### config.mk
export PLATFORM = ihp-sg13g2
export DESIGN_NAME = round_arbiter
export DESIGN_NICKNAME = d
export VERILOG_FILES = /design/src/rtl/round_pkg.sv /design/src/rtl/round_stage.sv /design/src/rtl/round_arbiter.sv
export SDC_FILE = /design/constraint.sdc
export NUM_CORES = 1
export LEC_CHECK = 0
export BUFFER_PORTS_ARGS = -buffer_cell sg13g2_buf_2
export CORE_MARGIN = 22
export CORE_UTILIZATION = 45
export DETAILED_ROUTE_END_ITERATION = 8
export HOLD_SLACK_MARGIN = 0.05
export PLACE_DENSITY_LB_ADDON = 0.12
export SKIP_CTS_REPAIR_TIMING = 1
export SYNTH_ARGS = -nofsm -noshare
export SYNTH_HDL_FRONTEND = slang
export SYNTH_SLANG_ARGS = --single-unit
export TNS_END_PERCENT = 5
### constraint.sdc
create_clock -name clk -period 1.4 [get_ports clk]
set_input_delay 0 -clock clk [delete_from_list [all_inputs] [get_ports clk]]
set_output_delay 0 -clock clk [all_outputs]
set_load 0.02 [all_outputs]
### src/rtl/round_pkg.sv
// Shared types and the convergent-rounding helper for the round-robin rounding arbiter.
package round_pkg;

    typedef enum logic {
        IDLE = 1'b0,
        LOCK = 1'b1
    } arb_state_t;

    localparam int N_CH_DEF = 4;
    localparam int CH_W     = $clog2(N_CH_DEF);

    // Round-half-to-even: drop k LSBs with bias 2^(k-1)-1 plus the surviving LSB.
    // Caller zero-extends the operand and truncates the result, so overflow wraps.
    function automatic logic [63:0] conv_round(input logic [63:0] x, input logic [5:0] k);
        logic [63:0] bias;
        bias = (64'd1 << (k - 6'd1)) - 64'd1 + {63'd0, x[k]};
        return (x + bias) >> k;
    endfunction

endpackage

### src/rtl/round_stage.sv
// Output register: convergent rounding of the captured sample plus its channel tag and valid.
module round_stage
    import round_pkg::*;
#(
    parameter int W_IN    = 32,
    parameter int W_OUT   = 16,
    parameter int CH_BITS = 2
) (
    input  logic               clk,
    input  logic               rst_n,
    input  logic               en,
    input  logic [W_IN-1:0]    s1_data,
    input  logic [CH_BITS-1:0] s1_ch,
    input  logic               s1_vld,
    output logic [W_OUT-1:0]   o_data,
    output logic [CH_BITS-1:0] o_ch,
    output logic               o_vld
);

    localparam logic [5:0] K = 6'(W_IN - W_OUT);

    logic [W_OUT-1:0]   data_q, data_d;
    logic [CH_BITS-1:0] ch_q, ch_d;
    logic               vld_q, vld_d;

    always_comb begin
        data_d = data_q;
        ch_d   = ch_q;
        vld_d  = vld_q;
        if (en) begin
            data_d = W_OUT'(conv_round(64'(s1_data), K));
            ch_d   = s1_ch;
            vld_d  = s1_vld;
        end
    end

    always_ff @(posedge clk or negedge rst_n) begin
        if (!rst_n) begin
            data_q <= '0;
            ch_q   <= '0;
            vld_q  <= 1'b0;
        end else begin
            data_q <= data_d;
            ch_q   <= ch_d;
            vld_q  <= vld_d;
        end
    end

    assign o_data = data_q;
    assign o_ch   = ch_q;
    assign o_vld  = vld_q;

endmodule

### src/rtl/round_arbiter.sv
// Round-robin burst arbiter feeding a shared convergent-rounding stage under valid/ready.
module round_arbiter
    import round_pkg::*;
#(
    parameter int N_CH  = 4,
    parameter int W_IN  = 32,
    parameter int W_OUT = 16,
    parameter int BURST = 4
) (
    input  logic                     clk,
    input  logic                     rst_n,
    input  logic [N_CH*W_IN-1:0]     i_data,
    input  logic [N_CH-1:0]          i_vld,
    output logic [N_CH-1:0]          o_rdy,
    output logic [W_OUT-1:0]         o_data,
    output logic [$clog2(N_CH)-1:0]  o_ch,
    output logic                     o_vld,
    input  logic                     i_rdy
);

    localparam int SEL_W = $clog2(N_CH);
    localparam int CNT_W = $clog2(BURST + 1);

    arb_state_t        state_q, state_d;
    logic [SEL_W-1:0]  ptr_q, ptr_d;
    logic [SEL_W-1:0]  owner_q, owner_d;
    logic [CNT_W-1:0]  cnt_q, cnt_d;
    logic              adv;
    logic              hit_vld;
    logic [SEL_W-1:0]  hit_ch;
    logic              gnt_vld;
    logic [SEL_W-1:0]  gnt_ch;
    logic [W_IN-1:0]   lane [N_CH];
    logic [W_IN-1:0]   s1_data_q, s1_data_d;
    logic [SEL_W-1:0]  s1_ch_q, s1_ch_d;
    logic              s1_vld_q, s1_vld_d;

    function automatic logic [SEL_W-1:0] next_ch(input logic [SEL_W-1:0] c);
        return (int'(c) == N_CH - 1) ? '0 : c + SEL_W'(1);
    endfunction

    for (genvar g = 0; g < N_CH; g++) begin : g_lane
        assign lane[g] = i_data[g*W_IN +: W_IN];
    end

    assign adv = !o_vld || i_rdy;

    // Rotating priority encoder: first valid channel at or after ptr, with wrap.
    always_comb begin
        int               idx;
        logic [SEL_W-1:0] idx_sel;
        hit_vld = 1'b0;
        hit_ch  = '0;
        idx     = 0;
        idx_sel = '0;
        for (int i = 0; i < N_CH; i++) begin
            idx = int'(ptr_q) + i;
            if (idx >= N_CH) idx = idx - N_CH;
            idx_sel = SEL_W'(idx);
            if (!hit_vld && i_vld[idx_sel]) begin
                hit_vld = 1'b1;
                hit_ch  = idx_sel;
            end
        end
    end

    always_comb begin
        state_d = state_q;
        ptr_d   = ptr_q;
        owner_d = owner_q;
        cnt_d   = cnt_q;
        gnt_vld = 1'b0;
        gnt_ch  = '0;
        if (rst_n && adv) begin
            case (state_q)
                IDLE: begin
                    if (hit_vld) begin
                        gnt_vld = 1'b1;
                        gnt_ch  = hit_ch;
                        if (BURST > 1) begin
                            state_d = LOCK;
                            owner_d = hit_ch;
                            cnt_d   = CNT_W'(1);
                        end else begin
                            ptr_d = next_ch(hit_ch);
                        end
                    end
                end
                LOCK: begin
                    if (i_vld[owner_q]) begin
                        gnt_vld = 1'b1;
                        gnt_ch  = owner_q;
                        cnt_d   = cnt_q + CNT_W'(1);
                        if (cnt_d == CNT_W'(BURST)) begin
                            ptr_d   = next_ch(owner_q);
                            state_d = IDLE;
                            cnt_d   = '0;
                        end
                    end else begin
                        // Owner went idle: this cycle is the release bubble.
                        ptr_d   = next_ch(owner_q);
                        state_d = IDLE;
                        cnt_d   = '0;
                    end
                end
                default: state_d = IDLE;
            endcase
        end
    end

    always_comb begin
        o_rdy = '0;
        if (gnt_vld) o_rdy[gnt_ch] = 1'b1;
    end

    always_comb begin
        s1_data_d = s1_data_q;
        s1_ch_d   = s1_ch_q;
        s1_vld_d  = s1_vld_q;
        if (adv) begin
            s1_data_d = lane[gnt_ch];
            s1_ch_d   = gnt_ch;
            s1_vld_d  = gnt_vld;
        end
    end

    always_ff @(posedge clk or negedge rst_n) begin
        if (!rst_n) begin
            state_q  <= IDLE;
            ptr_q    <= '0;
            owner_q  <= '0;
            cnt_q    <= '0;
            s1_ch_q  <= '0;
            s1_vld_q <= 1'b0;
        end else begin
            state_q  <= state_d;
            ptr_q    <= ptr_d;
            owner_q  <= owner_d;
            cnt_q    <= cnt_d;
            s1_ch_q  <= s1_ch_d;
            s1_vld_q <= s1_vld_d;
        end
    end

    // Sample payload is qualified by s1_vld_q and needs no reset.
    always_ff @(posedge clk) begin
        s1_data_q <= s1_data_d;
    end

    round_stage #(
        .W_IN   (W_IN),
        .W_OUT  (W_OUT),
        .CH_BITS(SEL_W)
    ) u_stage (
        .clk    (clk),
        .rst_n  (rst_n),
        .en     (adv),
        .s1_data(s1_data_q),
        .s1_ch  (s1_ch_q),
        .s1_vld (s1_vld_q),
        .o_data (o_data),
        .o_ch   (o_ch),
        .o_vld  (o_vld)
    );

endmodule
[Word-level counts from Yosys, hierarchy flattened]
Cells that the tools add are included.
Storage, ports and cells
  flip-flop bits (word level): 62
  bits of input ports: 135
  output and inout bits: 23
  word-level logic and storage cells: 98
Cells by class
  add/sub/neg operators: 11
  $lt $le $gt $ge: 12
  equality and inequality tests: 4
  mux-type cells: 46
  bitwise gates (word level): 2
  reductions and logical operators: 13
Operator list (number)
  $bmux W32 S2: 1
  $mux W32: 2
  $add A32 B32 Y32: 1
  $mux W2: 14
  $lt A2 B3 Y1 const B: 6
  $add A15 B1 Y16 const A: 1
  $mux W1: 15
  $ge A3 B3 Y1 const B: 4
  $bmux W1 S2: 5
  $mux W3: 3
  $sub A2 B1 Y2 const B: 4
  $add A2 B2 Y3 const B: 2
  $pmux W3 S2: 1
  $reduce_and A3 Y1: 2
  $logic_and A1 B1 Y1: 5
  $logic_not A1 Y1: 4
  $mux W4: 1
  $pmux W1 S2: 2
  $pmux W2 S2: 1
  $add A2 B1 Y3 const B: 1
  $add A3 B1 Y3 const B: 1
  $eq A3 B3 Y1 const B: 1
  $ge A2 B3 Y1 const B: 1
  $not A2 Y3: 1
  9 further kinds: 9

[Depth between registers and ports, before layout]
Gate-level depths: netlist of the first run.
  depth after elaboration: 22
  mapped depth: 10

[Hierarchy]
From an unflattened synthesis of the first run, not the netlist that was laid out.
Second synthesis, totals
  cells, all modules: 499
  area total of the unflattened synthesis: 7358.3 um2
Modules (own cells, without submodules)
  round_arbiter: instances 1, cells an instance 386, area each 5511.2 um2
  round_stage: instances 1, cells an instance 113, area each 1847.1 um2

[Worst setup path before layout of the first run]
Ideal clock, no wire load.
  path type: register -> register
  start: register owner_q[0]
  end: register s1_data_q[1]
  setup time: 0.138 ns
  arrival time: 1.157 ns
  setup slack: 0.105 ns
  stages on the path, launching flop included: 10
  path buffers: 4
  cell sequence: dfrbpq_1 -> buf_1 -> mux2_1 -> nand3_1 -> buf_2 -> a21oi_2 -> buf_8 -> buf_16 -> mux2_1 -> a221oi_1
On the way
  cells in the longest elaborated chain, start to end: 9
Ends and longest elaborated chain
  start, declared: RTL line round_arbiter.sv:26  | logic [SEL_W-1:0] owner_q, owner_d;
  start signal, assigned: RTL line round_arbiter.sv:138  | owner_q <= owner_d;
  $bmux W1 S2: RTL line round_arbiter.sv:90  | if (i_vld[owner_q]) begin
  $mux W1 (implied by the code): RTL line round_arbiter.sv:90
  $mux W2 (*): RTL line round_arbiter.sv:90
  $pmux W2 S2 (*): RTL line round_arbiter.sv:75  | case (state_q)
  $mux W2 (*): RTL line round_arbiter.sv:74  | if (rst_n && adv) begin
  $not A2 Y3 (implied by the code) (*): RTL line round_arbiter.sv:121  | s1_data_d = lane[gnt_ch];
  $bmux W32 S2 (*): RTL line round_arbiter.sv:121
  $mux W32 (implied by the code) (*) (2 in a row): RTL line round_arbiter.sv:121
  end signal, assigned: RTL line round_arbiter.sv:147  | s1_data_q <= s1_data_d;
  end, declared: RTL line round_arbiter.sv:34  | logic [W_IN-1:0] s1_data_q, s1_data_d;
Mark *: on every way between the ends. The rest lies on a longest branch, timed or not. The select of a mux whose other input is x is not followed.
A chain may end at the register's enable or synchronous reset.

[Final worst setup path of the first run]
  start: register ptr_q[0]
  end: register s1_data_q[0]
On the way
  cells in the longest elaborated chain, start to end: 21
Ends and longest elaborated chain
  start, declared: RTL line round_arbiter.sv:25  | logic [SEL_W-1:0] ptr_q, ptr_d;
  start signal, assigned: RTL line round_arbiter.sv:137  | ptr_q <= ptr_d;
  branches (longest 14 deep; another with $add A2 B1 Y3)
  $mux W2 (*): RTL line round_arbiter.sv:77  | if (hit_vld) begin
  $pmux W2 S2 (*): RTL line round_arbiter.sv:75
  $mux W2 (*): RTL line round_arbiter.sv:74
  $not A2 Y3 (implied by the code) (*): RTL line round_arbiter.sv:121
  $bmux W32 S2 (*): RTL line round_arbiter.sv:121
  $mux W32 (implied by the code) (*) (2 in a row): RTL line round_arbiter.sv:121
Mark *: on every way between the ends. The select of a mux whose other input is x is not followed.

==> flow_metrics.tcl, run 1 <==
set metrics [dict create \
    cts_root_buf "buf_4" \
    syn_inst 497 \
    startpoint_type "flop" \
    synth_top_area_share_pct 40.2 \
    tap_cells 0 \
    port_buffers 157 \
    gp_congestion 0.605 \
    fillCellCount 694 \
    layout_min_cycle_time_ps 1400 \
    avgViaCountPerCell 5.40 \
    clk_pin_slew_ps 30 \
    pre_cts_ws_ps -87.1 \
    fanout_violations 1 \
    ys_seq_area_share_pct 40.2 \
    final_cell_mix "166 x buf_2, 132 x dlygate4sd3_1, 129 x inv_1" \
    ys_seq_elements 62 \
    worst_pin_slew_ps 270 \
    placedInstanceArea_mm2 0.00918 \
    hold_path.class "in2reg" \
    syn_area_mm2 0.00756 \
    holdWs_ps -19.9 \
    clk_latency_ps 330 \
    path_cells "nand2b_1 -> a21oi_2 -> or3_1 -> a21oi_2 -> buf_8 -> buf_16 -> buf_2 -> mux2_1 -> a221oi_1" \
    crit_slowest_cell "or3_1" \
    end_kind "flop" \
    setup_viol 1 \
    design_area_mm2 0.0123 \
    cpLargestDelayFamily "compound AO/OA/AOI/OAI gates" \
    path_buf_inv 3 \
    clockBufferDepth 2 \
    status "finished, violations left" \
    syn_avg_cell_area_um2 15.2 \
    critical-path-max-stage-delay_ps 200 \
    max_freq_ghz 0.713 \
    violations "negative hold slack, max-fanout violations, negative setup slack" \
    dieHeight_um 174 \
    antenna_found_initial 0 \
    drt_pre_antenna_iters 5 \
    dp_hpwl_um 14800 \
    antennaDiodeCount 0 \
    route.detailed.drc 0 \
    synth_cell_types 34 \
    slew_viol_final 0 \
    ioPinCount 158 \
    core_region_area_mm2 0.0166 \
    drive_gt1_share_pct 25.1 \
    wire_per_inst_um 25.5 \
    track_usage_pct 7.87 \
    cts_max_level 4 \
    powerDensity_mw_per_mm2 693 \
    finalCritPeriodShare_pct 100 \
    cap_violations 0 \
    ff2ff_setup_slack_ps -2 \
    rsz0062_at_grt "yes" \
    cts_tree "built" \
    maxSlewHeadroom_pct 89.2 \
    numClockSinks 62 \
    synth_top_area_cell "dfrbpq_1" \
    ant_nets 0 \
    cp_max_fo 7 \
    nets 1020 \
    yosys_warnings 1 \
    vdd_drop_max_mv 15.1 \
    cts_buffers 17 \
    final_common_cell "buf_2" \
    p_leak_nw 396 \
    vias 4777 \
    grt-ovfl-total 0 \
    fin_skew_ps 4.58 \
    area_delta_synth_final_pct 63.0 \
    grt_pass1_vias 4124 \
    rows 34 \
    finalHoldViolCount 1 \
    grt_max_degree 17 \
    crit_type "reg2reg" \
    grt_pass1_wl_um 26900 \
    die_x_um 174 \
    crit_arrival_ps 1580 \
    critPathMostFrequentCell "a21oi_2" \
    drt-total-wl_um 22600 \
    critPathRequiredTime_ps 1580 \
    drt_iter0_markers 286 \
    design.die.area_mm2 0.0301 \
    timing.final.ws_setup_ps -2.17 \
    start_util_pct 45.6 \
    ys_top_cells_by_area "dfrbpq_1 40%, mux2_1 16%, inv_1 9.1%, a221oi_1 6.3%, nor2_1 3.8%" \
]
sequential cells by signal (all words and copies together) (netlist names):
register,flops
cnt_q,3
owner_q,2
ptr_q,2
s1_ch_q,2
s1_data_q,32
s1_vld_q,1
state_q,1
u_stage.o_ch,2
u_stage.o_data,16
u_stage.o_vld,1
worst register-to-register path, stage delays in order, from the launching register on:
cell and delay (ps):
dfrbpq_2 190, nand2b_1 90, a21oi_2 70, or3_1 200, a21oi_2 130, buf_8 130
buf_16 80, buf_2 80, mux2_1 170, a221oi_1 120
logic make-up (layout without fill, tap and decap cells):
kind of cell / after synthesis / in the layout / synth area share [%]
compound gates: 79 / 79 / 12.2
xor+xnor: 15 / 15 / 2.88
buf+inv: 159 / 516 / 15.7
flops: 62 / 62 / 40.2
mux: 65 / 65 / 15.6
other cells: 1 / 32 / 0.0960
simple gates: 116 / 116 / 13.3
final cells by class:
class	instances	area (um^2)	share of cell area (%)
Timing Repair Buffer	370	4570	37.1
Multi-Input combinational cell	275	3380	27.5
Sequential cell	62	3040	24.7
Inverter	127	691	5.61
Clock buffer	17	392	3.18
Tie cell	32	232	1.88
Clock inverter	2	10.9	0.0883
cell usage after synthesis:
master / count
a21o_1: 6
a21oi_1: 10
a21oi_2: 1
a221oi_1: 33
a22oi_1: 1
and2_1: 4
and3_1: 4
and4_1: 1
buf_1: 13
buf_16: 3
buf_2: 5
buf_4: 4
buf_8: 7
dfrbpq_1: 62
inv_1: 127
mux2_1: 65
nand2_1: 28
nand2b_1: 4
nand3_1: 5
nand3b_1: 1
nand4_1: 8
nor2_1: 40
nor2_2: 1
nor2b_1: 4
nor3_1: 5
nor4_1: 5
nor4_2: 1
o21ai_1: 28
or2_1: 2
or3_1: 2
or4_1: 1
tiehi: 1
xnor2_1: 8
xor2_1: 7
layer usage:
| layer | up-vias | wire, um | global-route usage, % |
|---|---|---|---|
| Metal1 | 2413 | - | - |
| Metal2 | 2176 | 12700 | 20.1 |
| Metal3 | 188 | 8680 | 12.2 |
| Metal4 | 0 | 1230 | 0.0449 |
| Metal5 | - | 0 | 0 |
power by group:
group | switching [mW] | internal [mW]
logic | 1.46 | 1.75
clock network | 0.498 | 0.862
registers | 0.392 | 3.57
total | 2.35 | 6.19
through the flow:
stage / cells / power, mW / hold slack, ps / setup TNS (ps) / utilization (%)
3_5_place_dp: 708 / 6.51 / 259 / -279 / 55.3
2_1_floorplan: 528 / 5.75 / 97.0 / 0 / -
4_1_cts: 727 / 7.88 / -80.7 / -951 / 57.8
6_report: 885 / 8.54 / -19.9 / -2.17 / 74.3
5_1_grt: 885 / 9.00 / -30.8 / -1490 / 74.3
3_3_place_gp: 708 / 6.46 / 259 / 0 / 55.3
worst paths after layout:
path,startpoint,to,depth (start not counted)
max,ptr_q[0],s1_data_q[0],9
min reg2reg,cnt_q[2],cnt_q[2],1
max in group asynchronous,rst_n,cnt_q[2],4
max reg2reg,ptr_q[0],s1_data_q[0],9
min in group asynchronous,rst_n,u_stage.o_data[10],2
min,i_data[73],s1_data_q[9],4
No activity file was read; power rests on OpenSTA's default activity.
==> run 2, diff against run 1 <==
--- a/config.mk
+++ b/config.mk
@@ -8,6 +8,7 @@
 export BUFFER_PORTS_ARGS = -buffer_cell sg13g2_buf_2
 export CORE_MARGIN = 22
 export CORE_UTILIZATION = 45
+export CTS_BUF_LIST = sg13g2_buf_8
 export DETAILED_ROUTE_END_ITERATION = 8
 export HOLD_SLACK_MARGIN = 0.05
 export PLACE_DENSITY_LB_ADDON = 0.12
==> flow_metrics.tcl, run 2 (synthesis results as in run 1) <==
set metrics [dict create \
    antennaDiodeCount 0 \
    grt-ovfl-total 0 \
    slew_viol_final 0 \
    drt-total-wl_um 18600 \
    rsz0062_at_grt "yes" \
    clockBufferDepth 2 \
    port_buffers 157 \
    core_region_area_mm2 0.0166 \
    max_freq_ghz 0.732 \
    maxSlewHeadroom_pct 88.1 \
    largest_register_ff_count 32 \
    holdWs_ps 40.8 \
    hold_path.class "in2reg" \
    setup_viol 0 \
    cts_buffers 17 \
    crit_type "reg2reg" \
    avgViaCountPerCell 5.20 \
    min_from "i_data[77]" \
    final_cell_mix "165 x buf_2, 129 x inv_1, 65 x mux2_1" \
    end_kind "flop" \
    nets 919 \
    dp_hpwl_um 14800 \
    ioPinCount 158 \
    die_x_um 174 \
    violations "max-fanout violations" \
    rr_startpoint "ptr_q[0]" \
    top_register "s1_data_q" \
    cp_max_fo 7 \
    route.detailed.drc 0 \
    cts_max_level 4 \
    numClockSinks 62 \
    antenna_found_initial 0 \
    powerDensity_mw_per_mm2 769 \
    drt_iter0_markers 188 \
    gp_congestion 0.605 \
    final_common_cell "buf_2" \
    setup-tns-final_ps 0 \
    clk_latency_ps 220 \
    vias 4076 \
    grt_max_degree 17 \
    p_leak_nw 448 \
    critPathRequiredTime_ps 1480 \
    drive_gt1_share_pct 26.7 \
    rows 34 \
    grt_pass1_vias 4124 \
    ant_nets 0 \
    crit_arrival_ps 1440 \
    drt_pre_antenna_iters 4 \
    cts_root_buf "buf_8" \
    design.die.area_mm2 0.0301 \
    area_delta_synth_final_pct 40.5 \
    status "finished, violations left" \
    design_area_mm2 0.0106 \
    clk_pin_slew_ps 30 \
    multiInputGateArea_mm2 0.00336 \
    crit_start "ptr_q[0]" \
    cap_violations 0 \
    vdd_drop_max_mv 17.9 \
    fin_skew_ps 3.95 \
    seq_area_mm2 0.00304 \
    fillCellCount 881 \
    start_util_pct 45.6 \
    placedInstanceArea_mm2 0.00918 \
    cts_tree "built" \
    worst_pin_slew_ps 299 \
    wire_per_inst_um 23.7 \
    track_usage_pct 7.87 \
    finalHoldViolCount 0 \
    finalCritPeriodShare_pct 97.6 \
    fanout_violations 1 \
    tap_cells 0 \
    grt_pass1_wl_um 26900 \
    startpoint_type "flop" \
    dieHeight_um 174 \
    layout_min_cycle_time_ps 1370 \
]
-- run 2: routing by layer --
metal   vias to the layer above  wire, um  GRT usage [%]
Metal3                       65      7710           12.2
Metal5                        -         0              0
Metal4                        0       418         0.0449
Metal1                     2212         -              -
Metal2                     1799     10500           20.1
-- run 2: metrics by stage --
step	power, mW	cells	setup WS (ps)	util (%)
global placement	6.46	708	6.36	55.3
finish	8.17	784	33.9	64.0
global route	8.63	784	-53.1	64.0
CTS	7.90	727	-165	57.8
floorplan	5.75	528	105	-
detailed placement	6.51	708	-87.1	55.3
-- run 2: final cells by class --
class | instances | share of cell area, %
flip-flops and latches | 62 | 28.6
multi-input cells | 275 | 31.7
repair buffers | 269 | 27.1
tie cells | 32 | 2.19
clock buffers | 17 | 3.77
inverters | 127 | 6.51
clock inverters | 2 | 0.102
-- run 2: worst max-delay path: stages (launching register included) --
cell,delay (ps)
dfrbpq_2,190
nand2b_1,80
a21oi_2,70
or3_1,180
a21oi_2,120
buf_8,130
buf_16,80
buf_2,80
mux2_1,170
a221oi_1,120
-- run 2: power breakdown --
part,switching (mW),internal (mW)
combinational,1.36,1.47
clock,0.494,0.884
sequential,0.391,3.57
total,2.25,5.92
-- run 2: worst paths after layout --
path | to | slack (ps) | cells past startpoint
setup / recovery | s1_data_q[0] | 30 | 9
hold / removal | s1_data_q[13] | 40 | 4
setup reg to reg | s1_data_q[0] | 30 | 9
hold reg to reg | cnt_q[2] | 280 | 1
max in group asynchronous | cnt_q[1] | 670 | 4
min in group asynchronous | u_stage.o_data[10] | 220 | 2
==> run 3, diff against run 2 <==
--- a/config.mk
+++ b/config.mk
@@ -6,7 +6,6 @@
 export NUM_CORES = 1
 export LEC_CHECK = 0
 export BUFFER_PORTS_ARGS = -buffer_cell sg13g2_buf_2
-export CORE_MARGIN = 22
 export CORE_UTILIZATION = 45
 export CTS_BUF_LIST = sg13g2_buf_8
 export DETAILED_ROUTE_END_ITERATION = 8
==> flow_metrics.tcl, run 3 (synthesis results as in run 1) <==
set metrics [dict create \
    status "finished, violations left" \
    violations "max-fanout violations" \
    grt-ovfl-total 0 \
    gp_congestion 0.568 \
    cts_tree "built" \
    crit_arrival_ps 1440 \
    critPathRequiredTime_ps 1480 \
    holdWs_ps 34.2 \
    stdcell_count 779 \
    vdd_drop_max_mv 10.3 \
    nets 914 \
    final_common_cell "buf_2" \
    layout_min_cycle_time_ps 1360 \
    largest_register_ff_count 32 \
    dp_hpwl_um 13900 \
    finalHoldViolCount 0 \
    drt-total-wl_um 17800 \
    final_cell_mix "170 x buf_2, 129 x inv_1, 65 x mux2_1" \
    numClockSinks 62 \
    seq_area_mm2 0.00304 \
    clockBufferDepth 2 \
    setup_viol 0 \
    start_util_pct 46.9 \
    hold_end "s1_data_q[10]" \
    core_region_area_mm2 0.0161 \
    worst_pin_slew_ps 292 \
    drt_pre_antenna_iters 4 \
    rsz0062_at_grt "yes" \
    route.detailed.drc 0 \
    clk_pin_slew_ps 30 \
    avgViaCountPerCell 5.11 \
    maxSlewHeadroom_pct 88.4 \
    holdPathStages 3 \
    area_delta_synth_final_pct 38.3 \
    placedInstanceArea_mm2 0.00927 \
    path_cells "mux2_1 -> nand3_1 -> buf_1 -> a21oi_2 -> buf_8 -> buf_4 -> mux2_1 -> a221oi_1" \
    grt_pass1_vias 4038 \
    critical-path-max-stage-delay_ps 180 \
    track_usage_pct 8.34 \
    reg2reg_depth 8 \
    wire_per_inst_um 22.9 \
    vias 3978 \
    r2r-end "s1_data_q[0]" \
    cts_buffers 17 \
    crit_type "reg2reg" \
    fin_skew_ps 6.66 \
    rows 33 \
    cap_violations 0 \
    top_register "s1_data_q" \
    min_from "i_data[42]" \
    critPathMostFrequentCell "mux2_1" \
    ioPinCount 158 \
    cts_root_buf "buf_8" \
    max_freq_ghz 0.735 \
    drt_iter0_markers 227 \
    powerDensity_mw_per_mm2 773 \
    drive_gt1_share_pct 26.7 \
    finalCritPeriodShare_pct 97.2 \
    fanout_violations 1 \
    post-route-util_pct 64.9 \
    clk_latency_ps 230 \
    cp_max_fo 8 \
    port_buffers 157 \
    total_power_mw 8.08 \
    multiInputGateArea_mm2 0.00335 \
    rr_startpoint "owner_q[0]" \
    grt_pass1_wl_um 25400 \
    design.die.area_mm2 0.0271 \
    antennaDiodeCount 0 \
    hold_path.class "in2reg" \
    ant_nets 0 \
    dieHeight_um 165 \
    tap_cells 0 \
    fillCellCount 818 \
    crit_slowest_cell "dfrbpq_2" \
    grt_max_degree 17 \
    cts_max_level 4 \
    dp_cells 712 \
    startpoint_type "flop" \
    slew_viol_final 0 \
    antenna_found_initial 0 \
    p_leak_nw 433 \
    die_x_um 165 \
    design_area_mm2 0.0105 \
    ff2ff_setup_slack_ps 40 \
    end_kind "flop" \
]
[run 3: worst max-delay path by stage]
stage / from / end / slack [ps] / depth (start not counted)
floorplan: owner_q[0] / s1_data_q[1] / 100 / 9
global placement: ptr_q[0] / s1_data_q[27] / 70 / 8
detailed placement: ptr_q[0] / s1_data_q[27] / 10 / 8
CTS: owner_q[0] / o_rdy[2] / -60 / 9
global route: ptr_q[1] / s1_data_q[17] / -70 / 9
finish: owner_q[0] / s1_data_q[0] / 40 / 8
[run 3: cell type report]
class	instances	area share, %
sequential	62	29.1
clock buffer	17	3.83
inverter	127	6.61
clock inverter	2	0.104
multi-input combinational	275	32.0
tie	32	2.22
timing repair buffer	264	26.1
[run 3: routing by layer]
| layer | wire length (um) | track usage, % |
|---|---|---|
| Metal4 | 434 | 0 |
| Metal2 | 10300 | 21.5 |
| Metal3 | 7100 | 12.8 |
| Metal5 | 3 | 0 |
[run 3: worst max-delay path: cells and delay by family (launching register included)]
family          cells  cell delay (ps)
buf+inv             3              340
flops               1              180
compound gates      2              250
simple gates        1              130
mux                 2              310
[run 3: stage by stage]
| step | setup TNS [ps] | setup slack (ps) |
|---|---|---|
| 3_5_place_dp | 0 | 10.7 |
| 5_1_grt | -1160 | -67.5 |
| 3_3_place_gp | 0 | 74.5 |
| 6_report | 0 | 38.9 |
| 4_1_cts | -116 | -63.5 |
| 2_1_floorplan | 0 | 105 |
[run 3: power breakdown]
part | internal (mW) | switching (mW) | total (mW)
Combinational | 1.43 | 1.35 | 2.78
Sequential | 3.57 | 0.347 | 3.92
Clock | 0.884 | 0.496 | 1.38
